==> src/rtl/ex_mem_pipe_irq.sv <==
// rtl/ex_mem_pipe_irq.sv - EX->MEM pipeline register with interrupt-entry sequencer
//
// Purpose:
//   Registers the execute-stage slot into the memory stage. When an interrupt
//   request arrives, it lets the in-flight EX instruction finish, injects one
//   PC-push memory slot (return PC written to the stack address), then pulses
//   irq_ack so fetch can load the vector.
//
// Ports:
//   clk, rst_n            clock, asynchronous active-low reset
//   stall                 hold every register and sequencer state
//   flush                 replace the captured EX slot with a bubble
//   ex_valid, ex_ir       EX slot valid flag and instruction
//   ex_alu_res            ALU result from EX
//   ex_mem_addr           effective memory address from EX
//   ex_wdata              store data from EX
//   irq                   level interrupt request
//   irq_pc                return PC from fetch
//   sp_in                 current stack pointer
//   mem_valid, mem_ir     registered MEM slot valid flag and instruction
//   mem_alu_res           registered ALU result
//   mem_addr, mem_wdata   registered data-memory address and write data
//   sf1                   registered interrupt flag, high with the push slot
//   irq_busy              upstream must stop issuing while high
//   irq_ack               one-cycle pulse after the push slot

module ex_mem_pipe_irq #(
   parameter int               DATA_W = 8,
   parameter logic [DATA_W-1:0] NOP_IR = 8'h00
) (
   input  logic              clk,
   input  logic              rst_n,
   input  logic              stall,
   input  logic              flush,
   input  logic              ex_valid,
   input  logic [DATA_W-1:0] ex_ir,
   input  logic [DATA_W-1:0] ex_alu_res,
   input  logic [DATA_W-1:0] ex_mem_addr,
   input  logic [DATA_W-1:0] ex_wdata,
   input  logic              irq,
   input  logic [DATA_W-1:0] irq_pc,
   input  logic [DATA_W-1:0] sp_in,
   output logic              mem_valid,
   output logic [DATA_W-1:0] mem_ir,
   output logic [DATA_W-1:0] mem_alu_res,
   output logic [DATA_W-1:0] mem_addr,
   output logic [DATA_W-1:0] mem_wdata,
   output logic              sf1,
   output logic              irq_busy,
   output logic              irq_ack
);

   localparam logic [1:0] IDLE = 2'd0;
   localparam logic [1:0] HOLD = 2'd1;
   localparam logic [1:0] PUSH = 2'd2;
   localparam logic [1:0] ACK  = 2'd3;

   logic [1:0] state;
   // Cleared on entry; re-set only after irq is seen low in IDLE, so a
   // request held high produces exactly one entry.
   logic       armed;

   always_ff @(posedge clk or negedge rst_n) begin
      if (!rst_n) begin
         state       <= IDLE;
         armed       <= 1'b1;
         mem_valid   <= 1'b0;
         mem_ir      <= NOP_IR;
         mem_alu_res <= '0;
         mem_addr    <= '0;
         mem_wdata   <= '0;
         sf1         <= 1'b0;
         irq_busy    <= 1'b0;
         irq_ack     <= 1'b0;
      end else if (!stall) begin
         case (state)
            PUSH: begin
               // Injected slot wins over flush: stack write of the return PC.
               mem_valid   <= 1'b1;
               mem_ir      <= NOP_IR;
               mem_addr    <= sp_in;
               mem_wdata   <= irq_pc;
               mem_alu_res <= irq_pc;
               sf1         <= 1'b1;
               irq_ack     <= 1'b0;
               irq_busy    <= 1'b1;
               state       <= ACK;
            end
            ACK: begin
               // Bubble behind the push; data registers hold.
               mem_valid <= 1'b0;
               mem_ir    <= NOP_IR;
               sf1       <= 1'b0;
               irq_ack   <= 1'b1;
               irq_busy  <= 1'b0;
               state     <= IDLE;
            end
            default: begin
               // IDLE and HOLD share the normal capture path.
               sf1     <= 1'b0;
               irq_ack <= 1'b0;
               if (flush) begin
                  mem_valid <= 1'b0;
                  mem_ir    <= NOP_IR;
               end else begin
                  mem_valid   <= ex_valid;
                  mem_ir      <= ex_valid ? ex_ir : NOP_IR;
                  mem_alu_res <= ex_alu_res;
                  mem_addr    <= ex_mem_addr;
                  mem_wdata   <= ex_wdata;
               end

               if (state == HOLD) begin
                  irq_busy <= 1'b1;
                  // EX is drained once nothing valid survives into MEM.
                  if (!ex_valid || flush) begin
                     state <= PUSH;
                  end
               end else if (irq && armed) begin
                  state    <= HOLD;
                  armed    <= 1'b0;
                  irq_busy <= 1'b1;
               end else begin
                  irq_busy <= 1'b0;
                  if (!irq) begin
                     armed <= 1'b1;
                  end
               end
            end
         endcase
      end
   end

endmodule
==> config.mk <==
export PLATFORM = ihp-sg13g2
export DESIGN_NAME = ex_mem_pipe_irq
export DESIGN_NICKNAME = d
export VERILOG_FILES = /design/src/rtl/ex_mem_pipe_irq.sv
export SDC_FILE = /design/constraint.sdc
export NUM_CORES = 1
export LEC_CHECK = 0
export BUFFER_PORTS_ARGS = -buffer_cell sg13g2_buf_2
export CAP_MARGIN = 10
export CORE_MARGIN = 22
export CORE_UTILIZATION = 50
export CTS_CLUSTER_SIZE = 8
export DETAILED_ROUTE_END_ITERATION = 7
export MAX_ROUTING_LAYER = Metal4
export PLACE_DENSITY = 0.84
export SYNTH_ARGS = -nofsm -noshare
export SYNTH_HDL_FRONTEND = slang
export SYNTH_SLANG_ARGS = --single-unit
==> constraint.sdc <==
create_clock -name clk -period 1.7 [get_ports clk]
set_clock_uncertainty 0.15 [all_clocks]
set_input_delay 0.255 -clock clk [delete_from_list [all_inputs] [get_ports clk]]
set_output_delay 0.255 -clock clk [all_outputs]
set_load 0.02 [all_outputs]
==> run_summary.xml, run 1 <==
<?xml version="1.0" encoding="UTF-8"?>
<metrics>
  <group name="outcome">
    <metric name="outcome" unit="">finished clean</metric>
  </group>
  <group name="power_and_ir_drop">
    <metric name="design_power_total" unit="mW">3.473</metric>
    <metric name="static-leakage-power" unit="nW">200.4</metric>
    <metric name="power_density" unit="nW/um^2">808.3</metric>
    <metric name="power_frac_seq" unit="%">54.3</metric>
    <metric name="clock_network_fraction_of_total_power" unit="%">11.3</metric>
    <metric name="net-switching-power" unit="uW">876.3</metric>
    <metric name="power.ir.vdd_worst" unit="V">0.005470</metric>
    <metric name="internal_power" unit="mW">2.597</metric>
    <metric name="sw_frac_of_total" unit="%">25.23</metric>
    <metric name="comb_power_share" unit="%">34.4</metric>
  </group>
  <group name="synth">
    <metric name="synth_seq_area_share" unit="%">54.03</metric>
    <metric name="syn_nets" unit="">203</metric>
    <metric name="synth_cell_type_count" unit="">21</metric>
    <metric name="synth.ff_latch_count" unit="">39</metric>
    <metric name="mappedNetlistArea" unit="um^2">3536</metric>
    <metric name="yosys_warnings" unit="">1</metric>
    <metric name="post_synth_inst_count" unit="">149</metric>
    <metric name="per_instance_average_area_after_synthesis" unit="um^2">23.73</metric>
  </group>
  <group name="die">
    <metric name="design.core.area" unit="um^2">6985</metric>
    <metric name="io_pins" unit="">90</metric>
    <metric name="floorplan.die.height" unit="um">128.1</metric>
    <metric name="placementRows" unit="">22</metric>
    <metric name="initial_core_util" unit="%">50.62</metric>
    <metric name="fp.dieW" unit="um">128.1</metric>
    <metric name="design.die.area" unit="um^2">16410</metric>
    <metric name="tap_cells" unit="">0</metric>
  </group>
  <group name="layout">
    <metric name="diodes" unit="">0</metric>
    <metric name="final_core_util" unit="%">61.51</metric>
    <metric name="post-route-cell-area" unit="um^2">4297</metric>
    <metric name="layout.nets" unit="">308</metric>
    <metric name="area.growth.synth_to_final" unit="%">21.50</metric>
    <metric name="number_of_filler_cells_placed_in_the_layout" unit="">345</metric>
    <metric name="drive_gt1_share" unit="%">43.08</metric>
    <metric name="ff_latch_area" unit="um^2">1911</metric>
    <metric name="multiInputGateArea" unit="um^2">1263</metric>
    <metric name="layoutNonFillerInstCount" unit="">253</metric>
  </group>
  <group name="global_routing">
    <metric name="grt_pass1_vias" unit="">1536</metric>
    <metric name="grt_antenna_before_repair" unit="">0</metric>
    <metric name="grt_pass1_wl" unit="mm">10.40</metric>
    <metric name="gr-usage-all-layers" unit="%">8.450</metric>
    <metric name="grt_overflow" unit="">0</metric>
    <metric name="pin_count_of_the_biggest_net_entering_global_routing" unit="">9</metric>
  </group>
  <group name="job">
    <metric name="max_cap_violations" unit="">0</metric>
  </group>
  <group name="place">
    <metric name="post-dp-hpwl" unit="mm">5.888</metric>
    <metric name="gp_congestion" unit="">0.7228</metric>
    <metric name="placed_cell_area" unit="um^2">4160</metric>
    <metric name="pre_cts_ws" unit="ns">0.3512</metric>
    <metric name="port_buffers" unit="">89</metric>
    <metric name="place_inst" unit="">243</metric>
  </group>
  <group name="detailed_routing">
    <metric name="num_vias" unit="">1353</metric>
    <metric name="wire_per_inst" unit="um">27.91</metric>
    <metric name="viasPerCell" unit="">5.348</metric>
    <metric name="detailedRoute.firstIterationViolations" unit="">60</metric>
    <metric name="detail_route.wirelength.metal2" unit="mm">3.469</metric>
    <metric name="totalWireLength" unit="mm">7.060</metric>
    <metric name="detail_route.drc_violations" unit="">0</metric>
    <metric name="metal4RoutedLength" unit="um">32</metric>
    <metric name="route.antenna.remaining_nets" unit="">0</metric>
    <metric name="metal3_wirelength" unit="mm">3.559</metric>
    <metric name="drt_pass1_iterations" unit="">4</metric>
  </group>
  <group name="cts">
    <metric name="cts_hold_buf" unit="">0</metric>
    <metric name="cts.clk_slew.worst_paths" unit="ns">0.04</metric>
    <metric name="post_cts_setup_buffers" unit="">0</metric>
    <metric name="tritoncts_sink_count" unit="">39</metric>
    <metric name="cts_buffer_depth" unit="">2</metric>
    <metric name="htree_levels" unit="">3</metric>
    <metric name="worstSkewPairLatency" unit="ns">0.22</metric>
    <metric name="cts_tree" unit="">built</metric>
    <metric name="cts_resized" unit="">0</metric>
    <metric name="cts_made_buffers" unit="">9</metric>
    <metric name="clock_tree.root_cell" unit="">sg13g2_buf_4</metric>
  </group>
  <group name="sta">
    <metric name="timing.final.hold_violations" unit="">0</metric>
    <metric name="final_period_minus_worst_setup_slack" unit="ns">1.259</metric>
    <metric name="worst_slack" unit="ns">0.4409</metric>
    <metric name="fmaxAchievable" unit="GHz">0.7942</metric>
    <metric name="drv_fanout" unit="">0</metric>
    <metric name="post_route_setup_tns" unit="ns">0</metric>
    <metric name="timing_worst_slew_pin_value" unit="ns">0.3416</metric>
    <metric name="max_slew_margin" unit="%">86.38</metric>
    <metric name="unrepaired_setup_endpoints_after_global_routing" unit="">no</metric>
    <metric name="period_share" unit="%">74.07</metric>
    <metric name="drv_slew" unit="">0</metric>
    <metric name="final_setup_violation_count" unit="">0</metric>
    <metric name="whs" unit="ns">0.05556</metric>
  </group>
  <group name="worst_setup_path">
    <metric name="critPathCaptureType" unit="">flip-flop</metric>
    <metric name="setup.worst_path.start_class" unit="">flip-flop</metric>
    <metric name="timing.critical_path.fanout_max" unit="">8</metric>
    <metric name="worst-r2r-setup-slack" unit="ns">0.44</metric>
    <metric name="timing.critical_path.required" unit="ns">1.65</metric>
    <metric name="critical_path_arrival" unit="ns">1.21</metric>
    <metric name="timing.setup.critical_path_class" unit="">flip-flop to flip-flop</metric>
  </group>
  <group name="worst_hold_path">
    <metric name="min-delay-path-class" unit="">input pin to flip-flop</metric>
  </group>
</metrics>
-- worst paths after layout --
path	start	cells after the start	to
worst min-delay path	ex_ir[4]	3	mem_ir[4]
worst max-delay path	state[1]	4	mem_addr[3]
min in group asynchronous	rst_n	1	mem_addr[3]
worst max register to register	state[1]	4	mem_addr[3]
worst min register to register	irq_busy	2	irq_busy
max in group asynchronous	rst_n	3	mem_alu_res[6]
-- state kept, by name, indices dropped and copies added (netlist names) --
name and flops:
mem_addr 8, mem_alu_res 8, mem_ir 8, mem_wdata 8
state 2, armed 1, irq_ack 1, irq_busy 1
mem_valid 1, sf1 1
-- layer usage --
metal | vias up | part of all wire, % | track usage (%)
Metal3 | 8 | 50 | 10.87
Metal5 | - | 0 | -
Metal4 | 0 | 0.45 | 0
Metal1 | 748 | - | -
Metal2 | 597 | 49 | 13.67
-- synth_stat cells, drive strengths merged --
library cell	instances	area share (%)
buf	10	8.4
nand3b	1	0.36
nor3	2	0.51
and2	1	0.26
mux2	50	26
nand2b	3	0.92
nand2	13	2.8
nor2	2	0.41
dfrbpq	39	54
nor2b	2	0.51
inv	11	1.8
o21ai	12	3.1
and3	1	0.36
a22oi	2	0.61
-- final cells by class --
| class | count | share of cell area, % |
|---|---|---|
| clock buffers | 9 | 3.041 |
| inverters | 11 | 1.520 |
| flip-flops and latches | 39 | 44.47 |
| clock inverters | 1 | 0.1267 |
| multi-input cells | 89 | 29.39 |
| repair buffers | 104 | 21.45 |
-- power groups by stage --
stage / combinational (mW) / clock (mW) / sequential, mW
after floorplan: 0.821 / 0 / 2.07
after global placement: 1.20 / 0 / 1.90
after detailed placement: 1.21 / 0 / 1.90
after CTS: 1.22 / 0.406 / 1.89
after global routing: 1.27 / 0.443 / 1.92
final: 1.19 / 0.393 / 1.89
-- cell usage in the layout (no fill, tap or decap), drive strengths merged --
master / netlist / layout
and3: 1 / 1
nor2: 2 / 2
inv: 11 / 12
mux2: 50 / 50
nand2b: 3 / 3
nand3b: 1 / 1
nand2: 13 / 13
and2: 1 / 1
buf: 10 / 113
a22oi: 2 / 2
o21ai: 12 / 12
nor3: 2 / 2
dfrbpq: 39 / 39
nor2b: 2 / 2
-- worst max-delay path, stage by stage, from the launching register on --
cell             delay (ns)
sg13g2_dfrbpq_1        0.23
sg13g2_nand2b_1        0.09
sg13g2_and3_1          0.23
sg13g2_buf_1           0.24
sg13g2_mux2_1          0.21
-- cells by family (layout without fill, tap and decap cells) --
logic type,count (synthesis),in the layout,share of synthesized area [%]
muxes,50,50,25.91
and+or+nand+nor,25,25,6.106
AOI/OAI and AO/OA,14,14,3.692
DFF,39,39,54.03
buffers and inverters,21,125,10.26
Power figures use the tool's default switching activity.
==> inputs of run 2 (changes only) <==
--- a/config.mk
+++ b/config.mk
@@ -8,11 +8,11 @@
 export BUFFER_PORTS_ARGS = -buffer_cell sg13g2_buf_2
 export CAP_MARGIN = 10
 export CORE_MARGIN = 22
-export CORE_UTILIZATION = 50
+export CORE_UTILIZATION = 49
 export CTS_CLUSTER_SIZE = 8
 export DETAILED_ROUTE_END_ITERATION = 7
 export MAX_ROUTING_LAYER = Metal4
-export PLACE_DENSITY = 0.84
+export PLACE_DENSITY = 0.82
 export SYNTH_ARGS = -nofsm -noshare
 export SYNTH_HDL_FRONTEND = slang
 export SYNTH_SLANG_ARGS = --single-unit
==> constraint.sdc (replaced) <==
create_clock -name clk -period 1.2 [get_ports clk]
set_clock_uncertainty 0.15 [all_clocks]
set_input_delay 0.18 -clock clk [delete_from_list [all_inputs] [get_ports clk]]
set_output_delay 0.18 -clock clk [all_outputs]
set_load 0.02 [all_outputs]
==> run 2 against run 1 <==
Global-route usage up 0.18 points. First-iteration DRC count is 35% lower. Die area up 1.3%. Clock power grew 38%. Critical path type unchanged. Sequential share of layout area decreased by 2.4 points.
==> run_summary.xml, run 2 (synthesized netlist as in run 1, its figures left out) <==
<?xml version="1.0" encoding="UTF-8"?>
<metrics>
  <group name="job">
    <metric name="max_cap_violations" unit="">0</metric>
  </group>
  <group name="sta">
    <metric name="drv_fanout" unit="">0</metric>
    <metric name="max_slew_margin" unit="%">92.87</metric>
    <metric name="final_setup_violation_count" unit="">0</metric>
    <metric name="timing.final.hold_violations" unit="">0</metric>
    <metric name="unrepaired_setup_endpoints_after_global_routing" unit="">no</metric>
    <metric name="drv_slew" unit="">0</metric>
    <metric name="post_route_setup_tns" unit="ns">0</metric>
    <metric name="final_period_minus_worst_setup_slack" unit="ns">1.130</metric>
    <metric name="whs" unit="ns">0.02153</metric>
    <metric name="fmaxAchievable" unit="GHz">0.8849</metric>
    <metric name="timing_worst_slew_pin_value" unit="ns">0.1787</metric>
    <metric name="period_share" unit="%">94.17</metric>
  </group>
  <group name="die">
    <metric name="tap_cells" unit="">0</metric>
    <metric name="placementRows" unit="">22</metric>
    <metric name="io_pins" unit="">90</metric>
    <metric name="initial_core_util" unit="%">50.34</metric>
    <metric name="fp.dieW" unit="um">129.0</metric>
    <metric name="floorplan.die.height" unit="um">129.0</metric>
    <metric name="design.core.area" unit="um^2">7025</metric>
    <metric name="design.die.area" unit="um^2">16630</metric>
  </group>
  <group name="layout">
    <metric name="drive_gt1_share" unit="%">43.23</metric>
    <metric name="area.growth.synth_to_final" unit="%">28.42</metric>
    <metric name="layout.nets" unit="">321</metric>
    <metric name="diodes" unit="">0</metric>
    <metric name="most_used_cells_in_the_layout_excluding_fill_and_tap_cells" unit="">sg13g2_buf_2, sg13g2_mux2_1, sg13g2_dfrbpq_1</metric>
    <metric name="layoutNonFillerInstCount" unit="">266</metric>
    <metric name="final_common_cell" unit="">sg13g2_buf_2</metric>
  </group>
  <group name="place">
    <metric name="place_inst" unit="">247</metric>
    <metric name="port_buffers" unit="">89</metric>
    <metric name="post-dp-hpwl" unit="mm">6.028</metric>
    <metric name="gp_congestion" unit="">0.7257</metric>
  </group>
  <group name="global_routing">
    <metric name="gr-usage-all-layers" unit="%">8.635</metric>
    <metric name="grt_pass1_vias" unit="">1526</metric>
    <metric name="grt_antenna_before_repair" unit="">0</metric>
    <metric name="pin_count_of_the_biggest_net_entering_global_routing" unit="">9</metric>
    <metric name="grt_pass1_wl" unit="mm">10.82</metric>
    <metric name="grt_overflow" unit="">0</metric>
  </group>
  <group name="cts">
    <metric name="htree_levels" unit="">3</metric>
    <metric name="worstSkewPairLatency" unit="ns">0.22</metric>
    <metric name="clock_tree.root_cell" unit="">sg13g2_buf_4</metric>
    <metric name="tritoncts_sink_count" unit="">39</metric>
    <metric name="cts_tree" unit="">built</metric>
    <metric name="cts_buffer_depth" unit="">2</metric>
    <metric name="cts_made_buffers" unit="">9</metric>
    <metric name="post_cts_setup_buffers" unit="">0</metric>
    <metric name="cts.clk_slew.worst_paths" unit="ns">0.04</metric>
  </group>
  <group name="worst_setup_path">
    <metric name="timing.critical_path.fanout_max" unit="">8</metric>
    <metric name="ff2ff_path_depth" unit="">4</metric>
    <metric name="critical_path_arrival" unit="ns">1.09</metric>
    <metric name="crit_path_max_incr_delay" unit="ns">0.24</metric>
    <metric name="timing.setup.critical_path_class" unit="">flip-flop to flip-flop</metric>
    <metric name="crit_path_top_delay_cell" unit="">sg13g2_dfrbpq_1</metric>
    <metric name="critPathCaptureType" unit="">flip-flop</metric>
    <metric name="crit_path_cell_trace" unit="">nand2b_2 -&gt; buf_4 -&gt; mux2_1 -&gt; mux2_2</metric>
    <metric name="worst_r2r_start" unit="">state[0]</metric>
    <metric name="r2r-end" unit="">mem_wdata[7]</metric>
    <metric name="worst-r2r-setup-slack" unit="ns">0.07</metric>
    <metric name="setup.worst_path.start_class" unit="">flip-flop</metric>
    <metric name="timing.critical_path.required" unit="ns">1.16</metric>
  </group>
  <group name="power_and_ir_drop">
    <metric name="design_power_total" unit="mW">5.017</metric>
    <metric name="static-leakage-power" unit="nW">189.9</metric>
    <metric name="power.ir.vdd_worst" unit="V">0.009185</metric>
    <metric name="power_density" unit="nW/um^2">1105</metric>
  </group>
  <group name="worst_hold_path">
    <metric name="worstHoldPathCells" unit="">2</metric>
    <metric name="hold_path.startpoint" unit="">irq</metric>
    <metric name="timing.hold.worst_endpoint" unit="">armed</metric>
    <metric name="min-delay-path-class" unit="">input pin to flip-flop</metric>
  </group>
  <group name="outcome">
    <metric name="outcome" unit="">finished clean</metric>
  </group>
  <group name="detailed_routing">
    <metric name="wire_per_inst" unit="um">27.50</metric>
    <metric name="drt_pass1_iterations" unit="">6</metric>
    <metric name="route.antenna.remaining_nets" unit="">0</metric>
    <metric name="viasPerCell" unit="">5.237</metric>
    <metric name="totalWireLength" unit="mm">7.315</metric>
    <metric name="detail_route.drc_violations" unit="">0</metric>
    <metric name="detailedRoute.firstIterationViolations" unit="">39</metric>
    <metric name="num_vias" unit="">1393</metric>
  </group>
</metrics>
==> run 2: layout make-up <==
cell class / count / area, um^2
fillers: 350 / 2484
inverters: 11 / 65.32
repair buffers: 117 / 1167
clock buffers: 9 / 130.6
multi-input cells: 89 / 1263
clock inverters: 1 / 5.443
flip-flops and latches: 39 / 1911
==> run 2: worst max path at each step <==
stage	startpoint	to	slack, ns	cells after the start
global placement	stall	mem_wdata[7]	0.06	5
detailed placement	state[1]	mem_alu_res[1]	0.03	4
floorplan	state[1]	mem_addr[0]	0.14	6
global route	state[0]	mem_wdata[7]	0.004	4
CTS	state[1]	mem_alu_res[1]	0.02	4
finish	state[0]	mem_wdata[7]	0.07	4
==> run 2: through the flow <==
step                      utilization (%)  setup slack, ns  cell area [um^2]
after floorplan                         -           0.1357              3536
after detailed placement            60.54          0.02989              4253
after global routing                64.64         0.004246              4541
after global placement              60.54          0.05913              4253
final                               64.64          0.06998              4541
after CTS                           64.57          0.02057              4536
==> run 2: report_power, final <==
part,internal [mW],switching [mW]
combinational,1.00,0.804
clock,0.277,0.264
sequential,2.49,0.184
==> run 2: what timing repair did <==
action                                 CTS  global route
resized for setup                        0             2
setup endpoints to repair                0            12
hold buffers                             9             0
endpoints found under the hold margin    8             0
==> run 2: layer usage <==
layer | wire length [um] | vias up | global-route usage [%]
Metal1 | - | 775 | -
Metal2 | 3705 | 599 | 15.16
Metal3 | 3519 | 19 | 10.22
Metal4 | 90 | 0 | 0
Metal5 | 0 | - | -
==> run 2: critical path: cells and delay by family, from the launching register on <==
kind	cells	cell delay, ns
flops	1	0.24
buf+inv	1	0.15
mux	2	0.30
simple gates	1	0.17
==> inputs of run 3 (changes only) <==
--- a/config.mk
+++ b/config.mk
@@ -6,11 +6,13 @@
 export NUM_CORES = 1
 export LEC_CHECK = 0
 export BUFFER_PORTS_ARGS = -buffer_cell sg13g2_buf_2
-export CAP_MARGIN = 10
+export CAP_MARGIN = 20
 export CORE_MARGIN = 22
 export CORE_UTILIZATION = 49
 export CTS_CLUSTER_SIZE = 8
 export DETAILED_ROUTE_END_ITERATION = 7
+export GPL_ROUTABILITY_DRIVEN = 0
+export HOLD_SLACK_MARGIN = 0.1
 export MAX_ROUTING_LAYER = Metal4
 export PLACE_DENSITY = 0.82
 export SYNTH_ARGS = -nofsm -noshare
==> run 3 against run 2 <==
Clock-buffer cell count did not move. Largest cell class unchanged. Setup slack got worse by 0.014 ns. Power increased by 2.6%. Die area is the same. Non-clock buffer count is 43 higher. Highest routed layer unchanged. Critical endpoint unchanged. Fmax shrank 1.2%. Design area up 16%. First-iteration DRC count grew 72%. Critical path depth unchanged. Clock power grew 1%. Combinational power is 7% higher.
==> run_summary.xml, run 3 (synthesized netlist as in run 1, its figures left out) <==
<?xml version="1.0" encoding="UTF-8"?>
<metrics>
  <group name="outcome">
    <metric name="outcome" unit="">finished clean</metric>
  </group>
  <group name="global_routing">
    <metric name="grt_pass1_vias" unit="">1735</metric>
    <metric name="grt_antenna_before_repair" unit="">0</metric>
    <metric name="gr-usage-all-layers" unit="%">10.35</metric>
    <metric name="pin_count_of_the_biggest_net_entering_global_routing" unit="">9</metric>
    <metric name="grt_pass1_wl" unit="mm">12.90</metric>
    <metric name="grt_overflow" unit="">0</metric>
  </group>
  <group name="sta">
    <metric name="worst_slack" unit="ns">0.05623</metric>
    <metric name="timing.final.hold_violations" unit="">0</metric>
    <metric name="unrepaired_setup_endpoints_after_global_routing" unit="">no</metric>
    <metric name="fmaxAchievable" unit="GHz">0.8743</metric>
    <metric name="timing_worst_slew_pin_value" unit="ns">0.1806</metric>
    <metric name="final_setup_violation_count" unit="">0</metric>
    <metric name="whs" unit="ns">0.1221</metric>
    <metric name="drv_slew" unit="">0</metric>
    <metric name="final_period_minus_worst_setup_slack" unit="ns">1.144</metric>
    <metric name="max_slew_margin" unit="%">92.80</metric>
    <metric name="period_share" unit="%">95.31</metric>
    <metric name="drv_fanout" unit="">0</metric>
    <metric name="post_route_setup_tns" unit="ns">0</metric>
  </group>
  <group name="detailed_routing">
    <metric name="wire_per_inst" unit="um">28.37</metric>
    <metric name="totalWireLength" unit="mm">8.767</metric>
    <metric name="viasPerCell" unit="">5.217</metric>
    <metric name="detailedRoute.firstIterationViolations" unit="">67</metric>
    <metric name="drt_pass1_iterations" unit="">4</metric>
    <metric name="num_vias" unit="">1612</metric>
    <metric name="detail_route.drc_violations" unit="">0</metric>
    <metric name="route.antenna.remaining_nets" unit="">0</metric>
  </group>
  <group name="power_and_ir_drop">
    <metric name="power_density" unit="nW/um^2">981.5</metric>
    <metric name="design_power_total" unit="mW">5.148</metric>
    <metric name="static-leakage-power" unit="nW">166.8</metric>
    <metric name="power.ir.vdd_worst" unit="V">0.009351</metric>
  </group>
  <group name="cts">
    <metric name="cts_tree" unit="">built</metric>
    <metric name="clock_tree.root_cell" unit="">sg13g2_buf_4</metric>
    <metric name="cts_buffer_depth" unit="">2</metric>
    <metric name="tritoncts_sink_count" unit="">39</metric>
    <metric name="cts.clk_slew.worst_paths" unit="ns">0.04</metric>
    <metric name="post_cts_setup_buffers" unit="">0</metric>
    <metric name="htree_levels" unit="">3</metric>
    <metric name="worstSkewPairLatency" unit="ns">0.22</metric>
    <metric name="cts_made_buffers" unit="">9</metric>
  </group>
  <group name="layout">
    <metric name="layoutNonFillerInstCount" unit="">309</metric>
    <metric name="final_core_util" unit="%">74.66</metric>
    <metric name="drive_gt1_share" unit="%">37.54</metric>
    <metric name="final_common_cell" unit="">sg13g2_buf_2</metric>
    <metric name="most_used_cells_in_the_layout_excluding_fill_and_tap_cells" unit="">sg13g2_buf_2, sg13g2_dlygate4sd3_1, sg13g2_mux2_1</metric>
    <metric name="diodes" unit="">0</metric>
    <metric name="area.growth.synth_to_final" unit="%">48.33</metric>
    <metric name="number_of_filler_cells_placed_in_the_layout" unit="">275</metric>
    <metric name="post-route-cell-area" unit="um^2">5245</metric>
    <metric name="layout.nets" unit="">364</metric>
  </group>
  <group name="die">
    <metric name="io_pins" unit="">90</metric>
    <metric name="design.die.area" unit="um^2">16630</metric>
    <metric name="floorplan.die.height" unit="um">129.0</metric>
    <metric name="fp.dieW" unit="um">129.0</metric>
    <metric name="initial_core_util" unit="%">50.34</metric>
    <metric name="placementRows" unit="">22</metric>
    <metric name="design.core.area" unit="um^2">7025</metric>
    <metric name="tap_cells" unit="">0</metric>
  </group>
  <group name="place">
    <metric name="port_buffers" unit="">89</metric>
    <metric name="placed_cell_area" unit="um^2">4253</metric>
    <metric name="place_inst" unit="">247</metric>
    <metric name="post-dp-hpwl" unit="mm">6.028</metric>
    <metric name="pre_cts_ws" unit="ns">0.02989</metric>
  </group>
  <group name="worst_hold_path">
    <metric name="min-delay-path-class" unit="">input pin to flip-flop</metric>
  </group>
  <group name="worst_setup_path">
    <metric name="timing.critical_path.required" unit="ns">1.16</metric>
    <metric name="timing.setup.critical_path_class" unit="">flip-flop to flip-flop</metric>
    <metric name="timing.critical_path.fanout_max" unit="">8</metric>
    <metric name="setup.worst_path.start_class" unit="">flip-flop</metric>
    <metric name="critical_path_arrival" unit="ns">1.10</metric>
    <metric name="critPathCaptureType" unit="">flip-flop</metric>
  </group>
  <group name="job">
    <metric name="max_cap_violations" unit="">0</metric>
  </group>
</metrics>
## run 3: cell count changes in the layout (fill, tap and decap cells not counted), sizes merged
cell / delta
dlygate4sd3: +43
## run 3: final timing paths
kind,from,endpoint,slack [ns],cells after the start
worst max-delay path,state[0],mem_wdata[7],0.06,4
max in group asynchronous,rst_n,mem_alu_res[0],0.19,4
min in group asynchronous,rst_n,mem_ir[4],0.41,2
worst min-delay path,irq_pc[7],mem_wdata[7],0.12,3
worst min register to register,mem_ir[2],mem_ir[2],0.14,2
worst max register to register,state[0],mem_wdata[7],0.06,4
## run 3: power breakdown
part / internal (mW) / total, mW / switching (mW)
registers: 2.49 / 2.68 / 0.194
clock network: 0.277 / 0.547 / 0.270
logic: 1.08 / 1.92 / 0.843
## run 3: repair_timing
item                                    4_1_cts  5_1_grt
endpoints found under the hold margin        39        0
hold buffers                                 52        0
gates resized for setup                       0        3
endpoints found under the setup margin        0       27
## run 3: final cells by class
cell class                 count  area, um^2  area share, %
sequential                    39        1911          36.42
timing repair buffer         160        1871          35.66
multi-input combinational     89        1263          24.07
clock buffer                   9       130.6          2.490
inverter                      11       65.32          1.245
clock inverter                 1       5.443         0.1038
## run 3: worst max-delay path, cell delays in order (launching register included)
cell             delay, ns
sg13g2_dfrbpq_1       0.24
sg13g2_nand2b_2       0.17
sg13g2_buf_4          0.16
sg13g2_mux2_1         0.17
sg13g2_mux2_2         0.13
## run 3: metal layers
metal / wire, um / track usage [%]
Metal5: 0 / -
Metal2: 4935 / 20.27
Metal3: 3736 / 10.68
Metal4: 95 / 0
